===== config.mk =====
export PLATFORM = ihp-sg13g2
export DESIGN_NAME = bus_tx_sequencer_flat
export DESIGN_NICKNAME = d
export VERILOG_FILES = /design/src/rtl/bus_tx_pkg.sv /design/src/rtl/bus_tx_if.sv /design/src/rtl/bus_tx_fifo.sv /design/src/rtl/bus_tx_sequencer.sv /design/src/flat_wrapper.sv
export SDC_FILE = /design/constraint.sdc
export NUM_CORES = 1
export LEC_CHECK = 0
export BUFFER_PORTS_ARGS = -buffer_cell sg13g2_buf_2
export CAP_MARGIN = 25
export CELL_PAD_IN_SITES_DETAIL_PLACEMENT = 2
export CELL_PAD_IN_SITES_GLOBAL_PLACEMENT = 2
export CORE_MARGIN = 35
export CORE_UTILIZATION = 47
export CTS_CLUSTER_SIZE = 5
export DETAILED_ROUTE_END_ITERATION = 16
export GPL_TIMING_DRIVEN = 1
export PLACE_DENSITY = 0.93
export SYNTH_ARGS = -nofsm -noshare
export SYNTH_HDL_FRONTEND = slang
export SYNTH_HIERARCHICAL = 1
export SYNTH_SLANG_ARGS = --single-unit
export TNS_END_PERCENT = 50

===== constraint.sdc =====
create_clock -name clk -period 2.02 [get_ports clk]
set_input_delay 0.303 -clock clk [delete_from_list [all_inputs] [get_ports clk]]
set_output_delay 0.303 -clock clk [all_outputs]
set_load 0.03 [all_outputs]

===== src/rtl/bus_tx_pkg.sv =====
// Shared types and defaults for the bus transmit sequencer slice.
package bus_tx_pkg;

  localparam int unsigned DEF_WIDTH      = 8;
  localparam int unsigned DEF_DEPTH      = 4;
  localparam int unsigned DEF_TURNAROUND = 1;
  localparam int unsigned DEF_MAX_BURST  = 4;

  typedef enum logic [2:0] {
    IDLE,
    REQ,
    SETUP,
    DRIVE,
    RELEASE
  } state_t;

  // Occupancy counter width: one extra bit so a full FIFO is representable.
  function automatic int unsigned cnt_w(input int unsigned depth);
    return $clog2(depth) + 1;
  endfunction

endpackage


===== src/rtl/bus_tx_if.sv =====
// Producer, arbiter and tri-state driver signals of the bus transmit sequencer.
interface bus_tx_if
  import bus_tx_pkg::*;
#(
  parameter int unsigned WIDTH = DEF_WIDTH,
  parameter int unsigned DEPTH = DEF_DEPTH
);
  localparam int unsigned CW = cnt_w(DEPTH);

  logic [WIDTH-1:0] wr_data;
  logic             wr_valid;
  logic             wr_ready;
  logic             bus_req;
  logic             bus_gnt;
  logic [WIDTH-1:0] data_bus_out;
  logic             drive_en;
  logic             busy;
  logic [CW-1:0]    fifo_count;

  modport master (
    input  wr_data, wr_valid, bus_gnt,
    output wr_ready, bus_req, data_bus_out, drive_en, busy, fifo_count
  );

  modport slave (
    output wr_data, wr_valid, bus_gnt,
    input  wr_ready, bus_req, data_bus_out, drive_en, busy, fifo_count
  );

endinterface


===== src/rtl/bus_tx_fifo.sv =====
// Circular byte FIFO with registered count/full/empty; exposes head and the entry behind it.
module bus_tx_fifo
  import bus_tx_pkg::*;
#(
  parameter int unsigned WIDTH = DEF_WIDTH,
  parameter int unsigned DEPTH = DEF_DEPTH,
  localparam int unsigned CW   = cnt_w(DEPTH)
) (
  input  logic             clk,
  input  logic             rst,
  input  logic             push,
  input  logic [WIDTH-1:0] push_data,
  input  logic             pop,
  output logic [WIDTH-1:0] head,
  output logic [WIDTH-1:0] next_head,
  output logic [CW-1:0]    count,
  output logic             full,
  output logic             empty
);
  localparam int unsigned AW = $clog2(DEPTH);

  logic [WIDTH-1:0] mem [DEPTH];
  logic [AW-1:0]    wr_ptr;
  logic [AW-1:0]    rd_ptr;
  logic             do_push;
  logic             do_pop;
  logic [CW-1:0]    count_next;

  assign do_push = push && !full;
  assign do_pop  = pop && !empty;

  always_comb begin
    count_next = count;
    if (do_push && !do_pop) begin
      count_next = count + CW'(1);
    end else if (!do_push && do_pop) begin
      count_next = count - CW'(1);
    end
  end

  // Pointers wrap naturally because DEPTH is a power of two.
  always_ff @(posedge clk or posedge rst) begin
    if (rst) begin
      wr_ptr <= '0;
      rd_ptr <= '0;
      count  <= '0;
      full   <= 1'b0;
      empty  <= 1'b1;
    end else begin
      if (do_push) wr_ptr <= wr_ptr + AW'(1);
      if (do_pop)  rd_ptr <= rd_ptr + AW'(1);
      count <= count_next;
      full  <= (count_next == CW'(DEPTH));
      empty <= (count_next == '0);
    end
  end

  always_ff @(posedge clk) begin
    if (do_push) mem[wr_ptr] <= push_data;
  end

  assign head      = mem[rd_ptr];
  assign next_head = mem[rd_ptr + AW'(1)];

endmodule


===== src/rtl/bus_tx_sequencer.sv =====
// Buffers producer bytes, arbitrates for the shared bus and sequences data/enable
// for the tri-state driver with setup and hold turnaround around each burst.
module bus_tx_sequencer
  import bus_tx_pkg::*;
#(
  parameter int unsigned WIDTH      = DEF_WIDTH,
  parameter int unsigned DEPTH      = DEF_DEPTH,
  parameter int unsigned TURNAROUND = DEF_TURNAROUND,
  parameter int unsigned MAX_BURST  = DEF_MAX_BURST
) (
  input logic      clk,
  input logic      rst,
  bus_tx_if.master bus
);
  localparam int unsigned CW         = cnt_w(DEPTH);
  localparam logic [2:0]  TA_LAST    = 3'(TURNAROUND - 1);
  localparam logic [7:0]  BURST_LAST = 8'(MAX_BURST - 1);

  state_t           state;
  logic [2:0]       ta_cnt;
  logic [7:0]       burst_cnt;
  logic             bus_req_q;
  logic             drive_en_q;
  logic             busy_q;
  logic [WIDTH-1:0] data_q;

  logic             pop_c;
  logic             last_byte_c;
  logic [WIDTH-1:0] head;
  logic [WIDTH-1:0] next_head;
  logic [CW-1:0]    count;
  logic             full;
  logic             empty;

  assign pop_c = (state == DRIVE) && !empty;

  // Burst ends when this pop drains the FIFO, hits the burst limit, or the grant is gone.
  assign last_byte_c = (count == CW'(1)) || (burst_cnt == BURST_LAST) || !bus.bus_gnt;

  bus_tx_fifo #(
    .WIDTH (WIDTH),
    .DEPTH (DEPTH)
  ) u_fifo (
    .clk       (clk),
    .rst       (rst),
    .push      (bus.wr_valid),
    .push_data (bus.wr_data),
    .pop       (pop_c),
    .head      (head),
    .next_head (next_head),
    .count     (count),
    .full      (full),
    .empty     (empty)
  );

  always_ff @(posedge clk or posedge rst) begin
    if (rst) begin
      state      <= IDLE;
      ta_cnt     <= '0;
      burst_cnt  <= '0;
      bus_req_q  <= 1'b0;
      drive_en_q <= 1'b0;
      busy_q     <= 1'b0;
      data_q     <= '0;
    end else begin
      case (state)
        IDLE: begin
          if (count != '0) begin
            state     <= REQ;
            bus_req_q <= 1'b1;
            busy_q    <= 1'b1;
          end
        end
        REQ: begin
          if (bus.bus_gnt) begin
            state     <= SETUP;
            data_q    <= head;
            ta_cnt    <= '0;
            burst_cnt <= '0;
          end
        end
        SETUP: begin
          if (!bus.bus_gnt) begin
            state     <= RELEASE;
            bus_req_q <= 1'b0;
            ta_cnt    <= '0;
          end else if (ta_cnt == TA_LAST) begin
            state      <= DRIVE;
            drive_en_q <= 1'b1;
          end else begin
            ta_cnt <= ta_cnt + 3'd1;
          end
        end
        DRIVE: begin
          // Data only advances while the burst continues; RELEASE holds the last byte.
          if (last_byte_c) begin
            state      <= RELEASE;
            drive_en_q <= 1'b0;
            bus_req_q  <= 1'b0;
            ta_cnt     <= '0;
          end else begin
            data_q    <= next_head;
            burst_cnt <= burst_cnt + 8'd1;
          end
        end
        RELEASE: begin
          if (ta_cnt == TA_LAST) begin
            state  <= IDLE;
            busy_q <= 1'b0;
          end else begin
            ta_cnt <= ta_cnt + 3'd1;
          end
        end
        default: begin
          state      <= IDLE;
          bus_req_q  <= 1'b0;
          drive_en_q <= 1'b0;
          busy_q     <= 1'b0;
        end
      endcase
    end
  end

  assign bus.wr_ready     = !full;
  assign bus.fifo_count   = count;
  assign bus.bus_req      = bus_req_q;
  assign bus.drive_en     = drive_en_q;
  assign bus.busy         = busy_q;
  assign bus.data_bus_out = data_q;

endmodule

===== src/flat_wrapper.sv =====
// flat-port wrapper written by rule: the top's interface ports become plain ports
module bus_tx_sequencer_flat import bus_tx_pkg::*;
#(
  parameter int unsigned WIDTH      = DEF_WIDTH,
  parameter int unsigned DEPTH      = DEF_DEPTH,
  parameter int unsigned TURNAROUND = DEF_TURNAROUND,
  parameter int unsigned MAX_BURST  = DEF_MAX_BURST
)
  (clk, rst, bus_wr_data, bus_wr_valid, bus_bus_gnt, bus_wr_ready, bus_bus_req, bus_data_bus_out, bus_drive_en, bus_busy, bus_fifo_count);
  bus_tx_if #(.WIDTH(WIDTH), .DEPTH(DEPTH)) bus_i ();
  input logic clk;
  input logic rst;
  input wire logic [$bits(bus_i.wr_data)-1:0] bus_wr_data;
  input wire logic [$bits(bus_i.wr_valid)-1:0] bus_wr_valid;
  input wire logic [$bits(bus_i.bus_gnt)-1:0] bus_bus_gnt;
  output wire logic [$bits(bus_i.wr_ready)-1:0] bus_wr_ready;
  output wire logic [$bits(bus_i.bus_req)-1:0] bus_bus_req;
  output wire logic [$bits(bus_i.data_bus_out)-1:0] bus_data_bus_out;
  output wire logic [$bits(bus_i.drive_en)-1:0] bus_drive_en;
  output wire logic [$bits(bus_i.busy)-1:0] bus_busy;
  output wire logic [$bits(bus_i.fifo_count)-1:0] bus_fifo_count;
  assign bus_i.wr_data = bus_wr_data;
  assign bus_i.wr_valid = bus_wr_valid;
  assign bus_i.bus_gnt = bus_bus_gnt;
  assign bus_wr_ready = bus_i.wr_ready;
  assign bus_bus_req = bus_i.bus_req;
  assign bus_data_bus_out = bus_i.data_bus_out;
  assign bus_drive_en = bus_i.drive_en;
  assign bus_busy = bus_i.busy;
  assign bus_fifo_count = bus_i.fifo_count;
  bus_tx_sequencer #(.WIDTH(WIDTH), .DEPTH(DEPTH), .TURNAROUND(TURNAROUND), .MAX_BURST(MAX_BURST)) u_core (.clk(clk), .rst(rst), .bus(bus_i));
endmodule

Word level (Yosys, flattened, before mapping):

Memories as Yosys holds them, arrays and structs flattened.
Index checks and enable logic that the tools add are counted.

* flip-flop bits (word level): 34
* memory bits (writable): 32
* input port bits: 12
* output and inout bits: 15
* word-level logic and storage cells: 96
* memories kept: 1

Memory list
* u_core.u_fifo.mem: words 4, width 8, rd ports 2, clocked after Yosys merged registers in 0, write ports 1, RTL line bus_tx_fifo.sv:22 `logic [WIDTH-1:0] mem [DEPTH];`

* $add $sub $neg: 6
* equality and inequality tests: 16
* multiplexer cells: 31
* bitwise logic cells: 3
* reduce and logical (&&, ||, !) cells: 27

Operators by type and width (count)
* two-way mux 3 bit: 12
* two-way mux 8 bit: 4
* case mux 8 bit (2 select lines): 2
* case mux 3 bit (5 select lines): 1
* case mux 3 bit (4 select lines): 1
* zero test 3 bit: 3
* AND reduction 3 bit: 3
* adder 8 x 1 -> 8 bit, second input constant: 1
* equality test 8 x 2 -> 1 bit, second input constant: 1
* two-way mux 1 bit: 8
* inequality test 2 x 1 -> 1 bit, second input constant: 4
* inequality test 2 bit, second input constant: 4
* AND reduction 4 bit: 2
* adder 3 x 1 -> 3 bit, second input constant: 2
* equality test 3 x 1 -> 1 bit, second input constant: 2
* equality test 3 x 2 -> 1 bit, second input constant: 2
* equality test 3 bit, second input constant: 2
* case mux 1 bit (3 select lines): 2
* OR reduction 3 bit: 2
* logical AND 1 bit: 5
* zero test 1 bit: 5
* AND reduction 5 bit: 1
* adder 2 x 1 -> 2 bit, second input constant: 2
* case mux 1 bit (4 select lines): 1
* 8 further kinds: 11

Logic depth before layout (Yosys ltp):

* word-level depth: 7
* depth in mapped cells: 8
* gate-level depth less buffers: 6

By module:

Netlist, hierarchy kept.

Modules (own cells, without submodules)
* bus_tx_fifo: instances 1, cells each 127, area an instance 3619.7 µm², sequential area each 2008.5 µm²
* bus_tx_sequencer: instances 1, cells each 152, area an instance 2403.7 µm², sequential area each 1224.7 µm²

Worst setup path after synthesis:

No wires, ideal clock.

* kind: input -> register
* from: input bus_bus_gnt
* to: register u_core.data_q[7] (netlist: u_core/bus.data_bus_out[7])
* library setup time: 0.122 ns
* arrival time: 1.038 ns
* data required time: 1.898 ns
* setup slack: 0.860 ns
* cell stages on the path: 7
* path buffers: 2
* cells stage by stage: nand2b_1 nor2_2 and3_1 buf_4 or2_1 buf_4 mux2_1

* cells in the longest elaborated chain, start to end: 4
* elaborated cells between the ends (all ways): 5
* those cells by class: eq/ne: 2; reduce/logical: 3

RTL lines
* start: declaration: RTL line flat_wrapper.sv:15 `input wire logic [$bits(bus_i.bus_gnt)-1:0] bus_bus_gnt;`
* zero test 1 bit: RTL line bus_tx_sequencer.sv:38 `assign last_byte_c = (count == CW'(1)) || (burst_cnt == BURST_LAST) || !bus.bus_gnt;`
* logical OR 1 bit: RTL line bus_tx_sequencer.sv:38
* inequality test 2 bit (no line)
* AND reduction 3 bit (no line) (*)
* end signal: assignment: RTL line bus_tx_sequencer.sv:102 `data_q <= next_head;`
* end: declaration: RTL line bus_tx_sequencer.sv:25 `logic [WIDTH-1:0] data_q;`

Every way passes the cells marked *; elsewhere a longest branch is shown, timed or not.
A chain may end at the register's enable or synchronous reset.

Worst setup path in the final report:

* from: register u_core.state[0]
* to: register u_core.data_q[5] (netlist: u_core/bus.data_bus_out[5])

* cells in the longest elaborated chain, start to end: 3
* elaborated cells between the ends (all ways): 7
* those cells by class: eq/ne: 4; mux: 1; reduce/logical: 2

RTL lines
* start: declaration: RTL line bus_tx_sequencer.sv:19 `state_t state;`
* start signal: assignment: RTL line bus_tx_sequencer.sv:58 `state <= IDLE;`
* start signal: assignment: RTL line bus_tx_sequencer.sv:69 `state <= REQ;`
* start signal: assignment: RTL line bus_tx_sequencer.sv:76 `state <= SETUP;`
* equality test 3 x 2 -> 1 bit or equality test 3 x 1 -> 1 bit (tied branches): RTL line bus_tx_sequencer.sv:66 `case (state)`
* inequality test 2 bit (no line) or nonzero test 2 bit (tied branches)
* AND reduction 3 bit (no line)

Parallel ways exist; a longest one is shown, timed or not.

==> flow_summary.toml <==
[run_status]
outcome = "finished, violations left"
failed_checks = "max-fanout violations"

[power]
net-switching-power_w = 0.00155
sequentialPowerShare_pct = 51.7
switching_share_pct = 27.5
comb_power_share_pct = 30.4
power.static_leakage_nw = 372
clockPowerShare_pct = 17.9
p_total_w = 0.00563
vdd.ir_drop.worst_v = 0.00589
intPower_w = 0.00408
p_per_area_nw_per_um2 = 811

[clocking]
clk_transition_reported_paths_ns = 0.03
h_tree_level_count = 4
worst_skew_pair.late_latency_ns = 0.34
cts-root-buf = "buf_4"
cts.repair_timing.setup_buffer_count = 0
cts_inserted_buffers = 17
cts_max_path_buffers = 2
tritoncts = "built"
cts_hold_repair.buffers = 0
sink_count = 66
cts_resized = 0

[worst_setup_path]
cp.buffers_inverters = 2
worstPathRequired_ns = 2.23
crit_path_cell_trace = "nand2_1, nor2_2, and3_1, buf_1, or2_1, buf_1, o21ai_1"
worst_path_most_repeated_cell = "buf_1"
start_kind = "flip-flop"
slowest_stage = "dfrbpq_1"
path_delay_family = "simple AND/OR/NAND/NOR gates"
worstSetupPathType = "flip-flop to flip-flop"
critical_path_peak_fanout = 8
arrival_time_at_the_worst_endpoint_ns = 1.71
nature_of_the_critical_path_endpoint = "flip-flop"
worst_path_largest_cell_delay_ns = 0.26

[routing]
dr_total_vias = 2381
routed_wl_um = 12300
wl_per_cell_um = 33.1
drt_first_pass_iters = 4
detail-route-antenna-nets = 0
post-route-drc-count = 0
dr.first_iter.drc_count = 127
viasPerCell = 6.42

[timing]
setup_total_negative_slack_ns = 0
fanout_violations = 1
max_clock_freq_mhz = 667
relSlewSlack_pct = 81.2
setup_repair_after_global_routing_missed_its_margin = "no"
final.min_clock_period_ns = 1.50
report.final.slew_viol_count = 0
total_count_of_hold_check_failures_in_the_final_report = 0
fin_worst_skew_ns = 0.00260
timing.final.crit_share_pct = 74.3
tightest_slew_ns = 0.470
finalSetupViolations = 0

[place]
detailed_place_hpwl_um = 8480
place_inst = 340
portBuffers = 26
finalWeightedCongestion = 0.473

[floorplanning]
design.core.area_um2 = 12400
initial_core_util_pct = 48.7
pin_count = 27
die_area_um2 = 33600
fp-row-count = 29
die_width_um = 183
tap-cell-count = 0
floorplan.die.height_um = 183

[yosys]
avgSynthCellArea_um2 = 21.6
syn-cell-area_um2 = 6020
synth_top_area_cell = "dfrbpq_1"
synthXorXnorAreaFrac_pct = 2.65
synth_mux_area_share_pct = 20.7
post_synth_main_area_contributors = "dfrbpq_1 54%, mux2_1 11%, mux4_1 10%"
dominantRegCellSynth = "dfrbpq_1"
synth.distinct_cells = 35
synth_top_area_share_pct = 53.7
synthCells = 279
ys_seq_elements = 66
synth_comb_area_leader = "multiplexers"
synth-simple-area-share_pct = 11.2
yosysSeqAreaShare_pct = 53.7
synth.yosys.warnings = 5
synth_compound_gate_area_share_pct = 7.82

[finish]
instances_no_fill = 371
design.final.nets = 371
seq_area_um2 = 3230
post_route_cells_drive_above_1_share_pct = 14.3
postLayoutCoreUtil_pct = 56.1
multi_input_comb_area_um2 = 2550
n_fill_cell = 716
flow.area_growth_from_synthesis_pct = 15.2
antenna_cells_inserted = 0

[global_routing]
groute.usage.overall_pct = 5.13
grt_first_pass_wirelength_um = 19200
grt_start_max_net_pins = 17
via_count_of_the_first_global_routing_pass = 2651
antenna_violations_before_repair = 0
grt.overflow.total = 0

[worst_hold_path]
timing.hold.worst.class = "primary input to asynchronous set/reset pin"

[job]
timing.max_cap.violations = 0
[through the flow]
| stage | hold WS, ns | setup WS [ns] | area, um2 |
|---|---|---|---|
| floorplan | 0.282 | 0.860 | 6250 |
| global placement | 0.291 | 0.639 | 6470 |
| detailed placement | 0.291 | 0.554 | 6470 |
| CTS | 0.165 | 0.528 | 6940 |
| global route | 0.155 | 0.416 | 6940 |
| finish | 0.178 | 0.520 | 6940 |
[layer usage]
metal	wire, um	up-vias	global-route usage (%)
Metal5	0	-	0
Metal4	418	0	0.156
Metal3	4640	45	7.07
Metal2	7220	1120	14.1
Metal1	-	1216	-
[layout make-up]
class | instances | area share, %
clock buffer | 17 | 5.65
clock inverter | 14 | 1.10
inverter | 20 | 1.57
multi-input combinational | 181 | 36.7
sequential | 66 | 46.6
tie | 32 | 3.35
timing repair buffer | 41 | 4.99
[flip-flops by register name, summed over array words and instances (netlist names), 2 cells and up]
| name | count |
|---|---|
| u_core/u_fifo/count | 3 |
| u_core/burst_cnt | 8 |
| u_core/ta_cnt | 3 |
| u_core/bus.data_bus_out | 8 |
| u_core/u_fifo/rd_ptr | 2 |
| u_core/state | 3 |
| u_core/u_fifo/wr_ptr | 2 |
| u_core/u_fifo/mem | 32 |
[logic make-up after synthesis]
group           after synthesis
simple gates                 71
other cells                   1
flops                        66
compound gates               48
buf+inv                      31
mux                          51
xor+xnor                     11
[worst reg2reg max path, stage by stage, from the launching register on]
cell and delay (ns):
dfrbpq_1 0.26, nand2_1 0.21, nor2_2 0.16, and3_1 0.16, buf_1 0.18, or2_1 0.15
buf_1 0.18, o21ai_1 0.09
[cell usage after synthesis (all sizes together), types with 4 or more instances]
cell    count
or3         4
xnor2       8
mux2       35
nand2      13
mux4       16
inv        20
nor3        6
nand4       4
nor2b       4
nor2       22
o21ai      20
a22oi      12
buf        11
a21oi      13
and2        4
dfrbpq     66
[final timing paths]
check                                                   to  cells after the start  slack (ns)                        from
max in group asynchronous       u_core/bus.data_bus_out[5]                      4        1.20                         rst
worst max-delay path            u_core/bus.data_bus_out[5]                      7        0.52             u_core/state[0]
min in group clk                   u_core/u_fifo/mem[0][0]                      2        0.18              bus_wr_data[0]
worst min register to register  u_core/bus.data_bus_out[0]                      2        0.30  u_core/bus.data_bus_out[0]
worst max register to register  u_core/bus.data_bus_out[5]                      7        0.52             u_core/state[0]
worst min-delay path                    u_core/u_fifo/full                      2        0.18                         rst
[power by group through the flow]
stage / clock (W) / sequential [W] / combinational (W)
after floorplan: 0 / 0.00288 / 0.00128
after global placement: 0 / 0.00288 / 0.00163
after detailed placement: 0 / 0.00291 / 0.00169
after CTS: 0.00103 / 0.00292 / 0.00174
after global routing: 0.00109 / 0.00297 / 0.00187
final: 0.00101 / 0.00291 / 0.00171
[cell usage in the layout (no fill, tap or decap), types with 14 or more instances in the layout]
cell type,instances
buf_1,14
buf_2,27
buf_8,16
dfrbpq_1,66
inv_1,34
mux2_1,35
mux4_1,16
nor2_1,19
o21ai_1,20
tiehi,32
(Power assumes the default switching activity.)
